`src/rtl/uart_tx.sv`:
```
// UART transmitter: start bit, DATA_BITS payload LSB first, optional parity, STOP_BITS stop bits.
// Define UART_TX_PARITY_EN to insert a parity bit (sense chosen by PARITY_ODD).
module uart_tx #(
  parameter int unsigned DATA_BITS    = 8,
  parameter int unsigned CLKS_PER_BIT = 4,
  parameter int unsigned STOP_BITS    = 1,
  parameter int unsigned PARITY_ODD   = 0
) (
  input  logic                 CLK,
  input  logic                 RESET,
  input  logic [DATA_BITS-1:0] data,
  input  logic                 valid,
  output logic                 ready,
  output logic                 O,
  output logic                 busy
);

  typedef enum logic [2:0] {
    StIdle,
    StStart,
    StData,
`ifdef UART_TX_PARITY_EN
    StParity,
`endif
    StStop
  } state_e;

  localparam logic [15:0] BaudLast = 16'(CLKS_PER_BIT - 1);
  localparam logic [3:0]  DataLast = 4'(DATA_BITS - 1);
  localparam logic [3:0]  StopLast = 4'(STOP_BITS - 1);

  state_e               state_q, state_d;
  logic [15:0]          baud_q, baud_d;
  logic [3:0]           bit_q, bit_d;
  logic [DATA_BITS-1:0] shift_q, shift_d;
  logic                 o_q, o_d;
  logic                 ready_q, ready_d;
  logic                 busy_q, busy_d;
`ifdef UART_TX_PARITY_EN
  logic                 par_q, par_d;
`endif

  logic accept;
  logic bit_end;

  assign accept  = valid && ready_q;
  assign bit_end = (baud_q == BaudLast);

  always_comb begin
    state_d = state_q;
    baud_d  = bit_end ? 16'd0 : baud_q + 16'd1;
    bit_d   = bit_q;
    shift_d = shift_q;
    o_d     = o_q;
`ifdef UART_TX_PARITY_EN
    par_d   = par_q;
`endif
    case (state_q)
      StIdle: begin
        baud_d = '0;
        o_d    = 1'b1;
      end
      StStart: begin
        if (bit_end) begin
          state_d = StData;
          bit_d   = '0;
          o_d     = shift_q[0];
          shift_d = shift_q >> 1;
        end
      end
      StData: begin
        if (bit_end) begin
          if (bit_q == DataLast) begin
`ifdef UART_TX_PARITY_EN
            state_d = StParity;
            o_d     = par_q;
`else
            state_d = StStop;
            o_d     = 1'b1;
`endif
            bit_d   = '0;
          end else begin
            bit_d   = bit_q + 4'd1;
            o_d     = shift_q[0];
            shift_d = shift_q >> 1;
          end
        end
      end
`ifdef UART_TX_PARITY_EN
      StParity: begin
        if (bit_end) begin
          state_d = StStop;
          o_d     = 1'b1;
        end
      end
`endif
      StStop: begin
        if (bit_end) begin
          if (bit_q == StopLast) begin
            state_d = StIdle;
            bit_d   = '0;
          end else begin
            bit_d = bit_q + 4'd1;
          end
        end
      end
      default: begin
        state_d = StIdle;
        baud_d  = '0;
        bit_d   = '0;
        o_d     = 1'b1;
      end
    endcase

    // ready_q is only high in IDLE or the last stop cycle, so this also covers STOP->START
    if (accept) begin
      state_d = StStart;
      baud_d  = '0;
      bit_d   = '0;
      shift_d = data;
      o_d     = 1'b0;
`ifdef UART_TX_PARITY_EN
      par_d   = (^data) ^ 1'(PARITY_ODD);
`endif
    end

    ready_d = (state_d == StIdle) ||
              ((state_d == StStop) && (bit_d == StopLast) && (baud_d == BaudLast));
    busy_d  = (state_d != StIdle);
  end

  always_ff @(posedge CLK or negedge RESET) begin
    if (!RESET) begin
      state_q <= StIdle;
      baud_q  <= '0;
      bit_q   <= '0;
      shift_q <= '0;
      o_q     <= 1'b1;
      ready_q <= 1'b1;
      busy_q  <= 1'b0;
`ifdef UART_TX_PARITY_EN
      par_q   <= 1'b0;
`endif
    end else begin
      state_q <= state_d;
      baud_q  <= baud_d;
      bit_q   <= bit_d;
      shift_q <= shift_d;
      o_q     <= o_d;
      ready_q <= ready_d;
      busy_q  <= busy_d;
`ifdef UART_TX_PARITY_EN
      par_q   <= par_d;
`endif
    end
  end

  assign O     = o_q;
  assign ready = ready_q;
  assign busy  = busy_q;

endmodule

```
`config.mk`:
```
export PLATFORM = asap7
export DESIGN_NAME = uart_tx
export DESIGN_NICKNAME = d
export VERILOG_FILES = /design/src/rtl/uart_tx.sv
export SDC_FILE = /design/constraint.sdc
export NUM_CORES = 1
export LEC_CHECK = 0
export ABC_CLOCK_PERIOD_IN_PS = 870
export BUFFER_PORTS_ARGS = -buffer_cell BUFx2_ASAP7_75t_R
export CORE_AREA = 1.5 1.5 12.7 12.9
export CORNER = BC
export CTS_BUF_LIST = BUFx8_ASAP7_75t_R
export CTS_CLUSTER_DIAMETER = 8
export DETAILED_ROUTE_END_ITERATION = 12
export DIE_AREA = 0 0 14.2 14.4
export GPL_ROUTABILITY_DRIVEN = 1
export SLEW_MARGIN = 0
export SYNTH_ARGS = -nofsm -noshare
export SYNTH_HDL_FRONTEND = slang
export SYNTH_SLANG_ARGS = --single-unit
```
`constraint.sdc`:
```
# times in ps, capacitances in fF
create_clock -name CLK -period 870 [get_ports CLK]
set_clock_uncertainty 20 [all_clocks]
set_input_delay 87 -clock CLK [delete_from_list [all_inputs] [get_ports CLK]]
set_output_delay 87 -clock CLK [all_outputs]
set_load 10 [all_outputs]
```
==> reports/qor.yml, run 1 <==
outcome: "finished clean"
dp_hpwl_um: 374.2
hold_path.class: "flop to flop"
start_kind: "flop"
timing.hold.worst_endpoint: "shift_q[2]"
drtIter0Drc: 22
stdcell_count: 317
wirelength_um: 522
clockRootBuffer: "BUFx8"
fill_cells: 565
cts_made_buffers: 5
synth_area_per_cell_um2: 0.1457
die_h_um: 14.40
period_minus_slack_ps: 370.1
leakagePower_nw: 16.73
ff2ff_path_depth: 7
ir_drop_mv: 1.425
portBuffers: 13
initial_core_util_pct: 22.73
rsz0062_at_grt: "false"
core_area_um2: 123.7
setup-violations-final: 0
cts_resized: 0
critical_path.startpoint: "baud_q[8]"
finalNetCount: 245
syn_inst: 193
first_pass_iters: 3
insertion_delay_ps: 36
clock_path_buffers: 2
critPathArrivalTime_ps: 373
critPathMaxFanout: 18
maxCapViolCount: 0
critPathKind: "flop to flop"
antenna_cells: 0
globalplace.congestion: 0.5267
yosysWarningCount: 1
max_freq_mhz: 2702
worst_ep_required_time_ps: 873
reg2reg_slack_ps: 500
die_w_um: 14.20
async_reset_ff_share_pct: 100.0
synth_area_um2: 28.13
cts_hold_buf: 0
postCtsSetupRepairBufs: 0
vias: 1946
drive_above_1_share_pct: 22.98
slew_viol_final: 0
grt_first_pass_wirelength_um: 855
avgRoutedWirePerCell_um: 1.647
rr_startpoint: "baud_q[8]"
grt-ovfl-total: 0
r2r-end: "ready"
postRouteAntennaNets: 0
place_inst: 309
ioPinCount: 14
drc: 0
synth-seq-cells: 33
cp-end-kind: "flop"
grtUsageTotal_pct: 3.175
min_period_over_period_pct: 42.54
synth_cell_type_count: 31
grt_pass1_vias: 1733
synth_ff_type: "DFFASRHQNx1"
cts_tree: "built"
ctsHtreeMaxLevel: 2
worstHoldPathCells: 1
min_from: "shift_q[2]"
tns_ps: 0
power-per-cell-area_nw_per_um2: 2645
max_slew_margin_pct: 53.72
rows: 41
hold_viol_final: 0
dieArea_um2: 204.5
cts_sinks: 33
clk_pin_slew_ps: 12
avgViaCountPerCell: 6.139
worstMarginPinSlew_ps: 148.1
area_growth_pct: 17.42
ys_seq_area_share_pct: 44.48
grt_start_max_net_pins: 34
[worst max-delay path, cell delays in order (launching register included)]
cell	delay [ps]
DFFASRHQNx1	60
AND4x1	25
AND5x1	57
AOI211x1	86
AND3x1	29
OR5x1	31
OR5x1	34
OAI21x1	10
[registers in the layout (all words and copies together) (netlist names)]
signal and count:
baud_q 16, shift_q 8, busy 1, bit_q 4, O 1, ready 1, state_q 2
[cells in the mapped netlist (2+ instances only)]
library cell  instances  area [um^2]
OR5x1                 8       0.9331
OR4x1                 3       0.3062
AND5x1                4       0.4666
OR2x2                 3       0.2624
OA21x2                3       0.3062
INVx1                17       0.7436
AO32x1                3       0.3499
BUFx3                 2       0.1750
AO21x1                8       0.6998
NAND3x1               2       0.3208
AOI211x1              3       0.5249
DFFASRHQNx1          33        12.51
OR2x4                 2       0.2333
OAI21x1               6       0.6998
AOI21x1              13        1.516
NAND2x1              23        2.012
BUFx4f                2       0.2333
XOR2x2                3       0.4811
BUFx2                 7       0.5103
OR3x1                 5       0.4374
AND2x2               11       0.9623
OA211x2               8       0.9331
AND3x1               13        1.137
AND4x1                4       0.4082
[kinds of logic after synthesis]
logic type	Yosys count	synth area share [%]
flip-flops	33	44.48
AO/OA/AOI/OAI	46	19.23
XOR/XNOR	4	2.281
other	1	0.1555
AND/OR/NAND/NOR	81	27.94
buffers and inverters	28	5.910
[through the flow]
step | worst slack (ps) | cell area (um^2) | total power [W] | hold WS, ps | utilization, %
final | 499.9 | 33.02 | 0.00008736 | 18.94 | 26.69
after global placement | 505.3 | 31.94 | 0.00003814 | 18.32 | 25.82
after CTS | 502.3 | 33.02 | 0.00008780 | 18.92 | 26.69
after floorplan | 568.4 | 29.52 | 0.00003584 | 17.17 | -
after detailed placement | 503.4 | 31.94 | 0.00003815 | 18.65 | 25.82
after global routing | 490.5 | 33.02 | 0.00008996 | 20.39 | 26.69
[metal layers]
metal	GRT usage, %	vias to the layer above	wire, um
M6	0	0	0
M2	7.879	1109	224
M3	5.738	89	245
M5	0.7115	0	12
M4	1.279	12	40
M1	-	736	-
M7	0	-	0
[layout make-up]
class                           count  area [um^2]  share of cell area, %
Tie cell                           33        1.443                  4.371
Sequential cell                    33        12.51                  37.88
Timing Repair Buffer               13       0.9477                  2.870
Inverter                           17       0.7436                  2.252
Clock inverter                      3       0.2041                 0.6181
Clock buffer                        5       0.8748                  2.649
Tap cell                           82        2.391                  7.241
Multi-Input combinational cell    131        13.91                  42.12
[power by group]
part           leakage [nW]   total [W]  switching (W)  internal (W)
Clock                 0.892   0.0000500      0.0000225     0.0000275
Combinational          12.4  0.00000361     0.00000282   0.000000782
Sequential             3.45   0.0000337              0     0.0000337
[layout by cell type, fill, tap and decap left out]
cell	netlist	layout
XNOR2x2	1	1
OA21x2	3	3
AND4x1	4	4
OR3x1	5	5
OR2x4	2	2
BUFx8	0	5
DFFASRHQNx1	33	33
AND3x1	13	13
NAND3x1	2	2
TIEHIx1	1	33
XOR2x2	3	3
OR4x1	3	3
NOR3x1	1	1
AND5x1	4	4
OR2x2	3	3
OAI21x1	6	6
AO221x1	1	1
AND2x2	11	11
INVx3	0	2
OR5x1	8	8
AO21x1	8	8
AOI21x1	13	13
NAND2x1	23	23
INVx1	17	17
AO31x2	1	1
OA211x2	8	8
OR3x4	1	1
NOR2x1	1	1
BUFx2	7	13
INVx2	0	1
AO32x1	3	3
AOI211x1	3	3
[worst max path at each step]
stage | cells past startpoint | to
after global placement | 7 | ready
final | 7 | ready
after floorplan | 8 | ready
after detailed placement | 7 | ready
after global routing | 7 | ready
after CTS | 7 | ready
Power figures use the tool's default switching activity.
==> run 2: changes to the inputs <==
Settings changed: ABC_CLOCK_PERIOD_IN_PS 870 to 360.
Clock period 870 ps to 360 ps, I/O delays scaled along.
==> run 2 against run 1 <==
Net effect:
- sequential power up 140%
- non-clock buffer count up 4
- power rose to 2.5 times the previous value
- register-to-register slack worse by 450 ps
- sequential share of layout area down 0.46 points
- global-route usage about the same
- the flow now finishes with violations (hold timing)
- maximum frequency up 18%
- sequential cell count unchanged
- largest cell class unchanged
- via count down 0.77%
- worst setup slack worse by 450 ps
- design area up 1.2%
- first-iteration DRC count up 130%
==> reports/qor.yml, run 2 (synthesis results as in run 1) <==
start_kind: "flop"
ioPinCount: 14
p_switching_w: 0.00005834
grt_pass1_vias: 1795
cts_made_buffers: 5
wl_m3_um: 237
wl_m2_um: 221
critPathMaxFanout: 8
layout_setup_ws_ps: 45.89
ctsHtreeMaxLevel: 2
cts_sinks: 33
top_layer: "M5"
clk_pin_slew_ps: 11
avgViaCountPerCell: 6.016
rsz0062_at_grt: "false"
final_cell_mix: "DFFASRHQNx1, TIEHIx1, NAND2x1"
period_minus_slack_ps: 314.1
regMostFlops: "baud_q"
max_freq_mhz: 3184
area_growth_pct: 18.87
core_area_um2: 123.7
grtUsageTotal_pct: 3.145
clock_path_buffers: 2
die_h_um: 14.40
largest_reg_flops: 16
wirelength_um: 511
p_int_w: 0.0001608
drive_above_1_share_pct: 23.85
p_seq_share_pct: 37.2
antenna_cells: 0
slew_viol_final: 0
multi_input_area_um2: 13.91
swShare_pct: 26.61
grt_start_max_net_pins: 34
leakagePower_nw: 17.24
drtIter0Drc: 50
first_pass_iters: 4
cp-end-kind: "flop"
critPathKind: "flop to flop"
globalplace.congestion: 0.5041
largestRegisters: "baud_q (16), shift_q (8), bit_q (4)"
cts_resized: 0
cp_slowest_stage_delay_ps: 55
dp_hpwl_um: 370.7
maxCapViolCount: 0
avgRoutedWirePerCell_um: 1.592
fin_hold_ws_ps: -4.741
postCtsSetupRepairBufs: 0
drc: 0
cts_hold_buf: 2
dieArea_um2: 204.5
share_comb_of_total_power_pct: 4.1
timing.critical_path.mode_cell: "OR5x1"
clockRootBuffer: "BUFx8"
initial_core_util_pct: 22.73
portBuffers: 13
critical-path-slowest-cell: "DFFASRHQNx1"
grt-ovfl-total: 0
worstMarginPinSlew_ps: 119.6
hold_viol_final: 6
ir_drop_mv: 2.871
finalNetCount: 249
critPathArrivalTime_ps: 318
tns_ps: 0
worst_ep_required_time_ps: 363
hold_path.class: "primary input to asynchronous set/reset pin"
max_slew_margin_pct: 62.64
post-place-ws_ps: 46.60
fin_util_pct: 27.02
insertion_delay_ps: 37
power-per-cell-area_nw_per_um2: 6556
power_w: 0.0002192
violations: "hold timing"
setup-violations-final: 0
min_period_over_period_pct: 87.25
die_w_um: 14.20
postRouteAntennaNets: 0
power.share.clock_pct: 58.7
outcome: "finished with violations"
fill_cells: 554
wl_m4_um: 41
seqCellArea_um2: 12.51
path_cells: "OR5x1 -> OR5x1 -> OR5x1 -> XOR2x2 -> AO21x1 -> OR5x1 -> OAI21x1"
grt_first_pass_wirelength_um: 845
rows: 41
cts_tree: "built"
vias: 1931
-- run 2: cell types whose count changed in the layout (fill, tap and decap cells not counted), sizes merged --
cell,change
INV,-1
BUF,+5
-- run 2: path summary, 6_finish.rpt --
kind	start	end	slack, ps	cells after the start
worst max-delay path	baud_q[0]	ready	46	7
worst min-delay path	RESET	baud_q[7]	-5	1
worst max register to register	baud_q[0]	ready	46	7
worst min register to register	shift_q[5]	shift_q[5]	19	1
max in group asynchronous	RESET	O	268	1
min in group CLK	valid	bit_q[3]	5	3
-- run 2: through the flow --
stage                     cells  area (um^2)
final                       321        33.43
after global routing        321        33.43
after CTS                   321        33.43
after detailed placement    311        32.12
after global placement      311        32.12
after floorplan             225        29.52
-- run 2: worst max-delay path: cells and delay by family, from the launching register on --
kind,cells,cell delay (ps)
compound gates,2,24
xor+xnor,1,22
flops,1,55
simple gates,4,178
-- run 2: power groups by stage --
| stage | registers, W | logic, W | clock network, W |
|---|---|---|---|
| floorplan | 0.0000834 | 0.00000314 | 0 |
| global placement | 0.0000835 | 0.00000865 | 0 |
| detailed placement | 0.0000835 | 0.00000876 | 0 |
| global route | 0.0000815 | 0.00000980 | 0.000135 |
| finish | 0.0000816 | 0.00000897 | 0.000129 |
| CTS | 0.0000816 | 0.00000900 | 0.000130 |
-- run 2: area by class of cell --
type / instances / area share [%]
clock buffer: 6 / 3.140
inverter: 17 / 2.224
timing repair buffer: 17 / 3.794
clock inverter: 2 / 0.3489
tie: 33 / 4.317
sequential: 33 / 37.42
tap: 82 / 7.152
multi-input combinational: 131 / 41.60
-- run 2: layer usage --
| metal | global-route usage (%) | vias to the layer above |
|---|---|---|
| M1 | - | 744 |
| M4 | 1.141 | 14 |
| M3 | 5.562 | 95 |
| M7 | 0 | - |
| M6 | 0 | 0 |
| M2 | 7.963 | 1078 |
| M5 | 0.8300 | 0 |
==> run 3: changes to the inputs <==
Settings changed: BUFFER_PORTS_ARGS -buffer_cell BUFx2_ASAP7_75t_R to unset, CORE_AREA 1.5 1.5 12.7 12.9 to 1 1 12.2 12.4, DIE_AREA 0 0 14.2 14.4 to 0 0 13.2 13.4, DONT_BUFFER_PORTS set to 1.
==> run 3 against run 2 <==
Net effect:
- the flow still finishes with violations (hold timing)
- non-clock buffer count shrank 3
- global-route usage grew 0.53 points
- first-iteration DRC count down 18%
- wire length shrank 1.2%
- register-to-register slack about the same
- hold slack barely moved
- die area decreased by 13%
- clock power about the same
- via count fell by 0.73%
- final cell count shrank 0.93%
- maximum frequency decreased by 0.30%
- critical endpoint unchanged
- largest power group unchanged
==> reports/qor.yml, run 3 (synthesis results as in run 1) <==
swShare_pct: 26.25
ir_drop_mv: 3.701
drtIter0Drc: 41
postRouteAntennaNets: 0
grt_pass1_vias: 1773
place_area_um2: 31.26
portBuffers: 0
ioPinCount: 14
grt_start_max_net_pins: 34
grt_first_pass_wirelength_um: 857
drc: 0
initial_core_util_pct: 22.84
cts_resized: 0
finalNetCount: 246
setup-violations-final: 0
final_cell_mix: "DFFASRHQNx1, TIEHIx1, NAND2x1"
p_seq_share_pct: 37.5
fin_area_um2: 33.23
cts_made_buffers: 5
cp_num_buf_inv: 0
leakagePower_nw: 17.02
slew_viol_final: 0
max_slew_margin_pct: 61.13
antenna_cells: 0
dp_hpwl_um: 375.6
globalplace.congestion: 0.5147
cts_tree: "built"
worstMarginPinSlew_ps: 124.4
hold_path.class: "primary input to asynchronous set/reset pin"
power.share.clock_pct: 58.6
min_period_over_period_pct: 87.52
rr_startpoint: "baud_q[0]"
cp-end-kind: "flop"
first_pass_iters: 3
power_w: 0.0002179
core_area_um2: 123.1
largest_reg_flops: 16
power-per-cell-area_nw_per_um2: 6557
worst_ep_required_time_ps: 362
critPathKind: "flop to flop"
critical_path.startpoint: "baud_q[0]"
grt-ovfl-total: 0
p_int_w: 0.0001607
clk_pin_slew_ps: 11
die_h_um: 13.40
wirelength_um: 505
start_kind: "flop"
max_freq_mhz: 3174
cts_sinks: 33
timing.critical_path.mode_cell: "OR5x1"
drive_above_1_share_pct: 22.88
maxCapViolCount: 0
clockRootBuffer: "BUFx8"
rsz0062_at_grt: "false"
violations: "hold timing"
critPathArrivalTime_ps: 317
dieArea_um2: 176.9
outcome: "finished with violations"
die_w_um: 13.20
path_cells: "OR5x1 -> OR5x1 -> OR5x1 -> XOR2x2 -> AO21x1 -> OR5x1 -> OAI21x1"
critPathMaxFanout: 8
largestRegisters: "baud_q (16), shift_q (8), bit_q (4)"
period_minus_slack_ps: 315.1
avgViaCountPerCell: 6.028
clock_path_buffers: 2
p_switching_w: 0.00005718
fin_hold_ws_ps: -4.788
area_growth_pct: 18.14
cp_slowest_stage_delay_ps: 56
regMostFlops: "baud_q"
avgRoutedWirePerCell_um: 1.588
share_comb_of_total_power_pct: 4.0
vias: 1917
insertion_delay_ps: 36
hold_viol_final: 4
grtUsageTotal_pct: 3.673
tns_ps: 0
ctsHtreeMaxLevel: 2
crit_family: "simple AND/OR/NAND/NOR gates"
rows: 41
critical-path-slowest-cell: "DFFASRHQNx1"
-- run 3: cell count changes in the layout (fill, tap and decap cells not counted) --
cell / delta
BUFx2: -4
BUFx3: +1
-- run 3: per-stage QoR --
step	utilization, %	setup WS, ps	hold WS (ps)	std cells
floorplan	-	58.41	-9.792	225
global route	26.98	34.39	1.521	318
detailed placement	25.38	46.30	0.3341	299
global placement	25.38	49.29	0.3388	299
finish	26.98	44.94	-4.788	318
CTS	26.98	44.60	1.573	318
-- run 3: timing repair --
| action | 4_1_cts | 5_1_grt |
|---|---|---|
| setup buffers | 0 | 0 |
| hold endpoints to repair | 42 | 0 |
| hold buffers | 11 | 0 |
-- run 3: worst paths after layout --
kind                       slack, ps  cells past startpoint         end
setup / recovery                  45                      7       ready
hold / removal                    -5                      1   baud_q[5]
setup reg to reg                  45                      7       ready
hold reg to reg                   19                      1  shift_q[6]
max in group asynchronous        267                      1           O
min in group CLK                   5                      3    bit_q[3]
-- run 3: cell type report --
cell class | instances | area, um^2
clock buffer | 6 | 1.050
multi-input combinational | 131 | 13.91
tap | 82 | 2.391
sequential | 33 | 12.51
timing repair buffer | 14 | 1.064
inverter | 17 | 0.7436
clock inverter | 2 | 0.1166
fill | 538 | 89.91
tie | 33 | 1.443
-- run 3: power by group through the flow --
| stage | Clock [W] | Sequential (W) | Combinational [W] |
|---|---|---|---|
| floorplan | 0 | 0.0000834 | 0.00000314 |
| global placement | 0 | 0.0000834 | 0.00000314 |
| detailed placement | 0 | 0.0000834 | 0.00000314 |
| CTS | 0.000130 | 0.0000816 | 0.00000869 |
| global route | 0.000134 | 0.0000815 | 0.00000944 |
| finish | 0.000128 | 0.0000816 | 0.00000865 |
-- run 3: routing by layer --
| layer | GRT usage (%) | routed length, um | vias up |
|---|---|---|---|
| M1 | - | - | 738 |
| M2 | 9.272 | 217 | 1091 |
| M3 | 6.677 | 242 | 76 |
| M5 | 0.7498 | 9 | 0 |
| M7 | 0 | 0 | - |
| M6 | 0 | 0 | 0 |
| M4 | 1.314 | 35 | 12 |
-- run 3: worst register-to-register path, delay by kind of cell, from the launching register on --
family,cells,stage delay (ps)
simple gates,4,180
flops,1,56
compound gates,2,24
xor+xnor,1,22
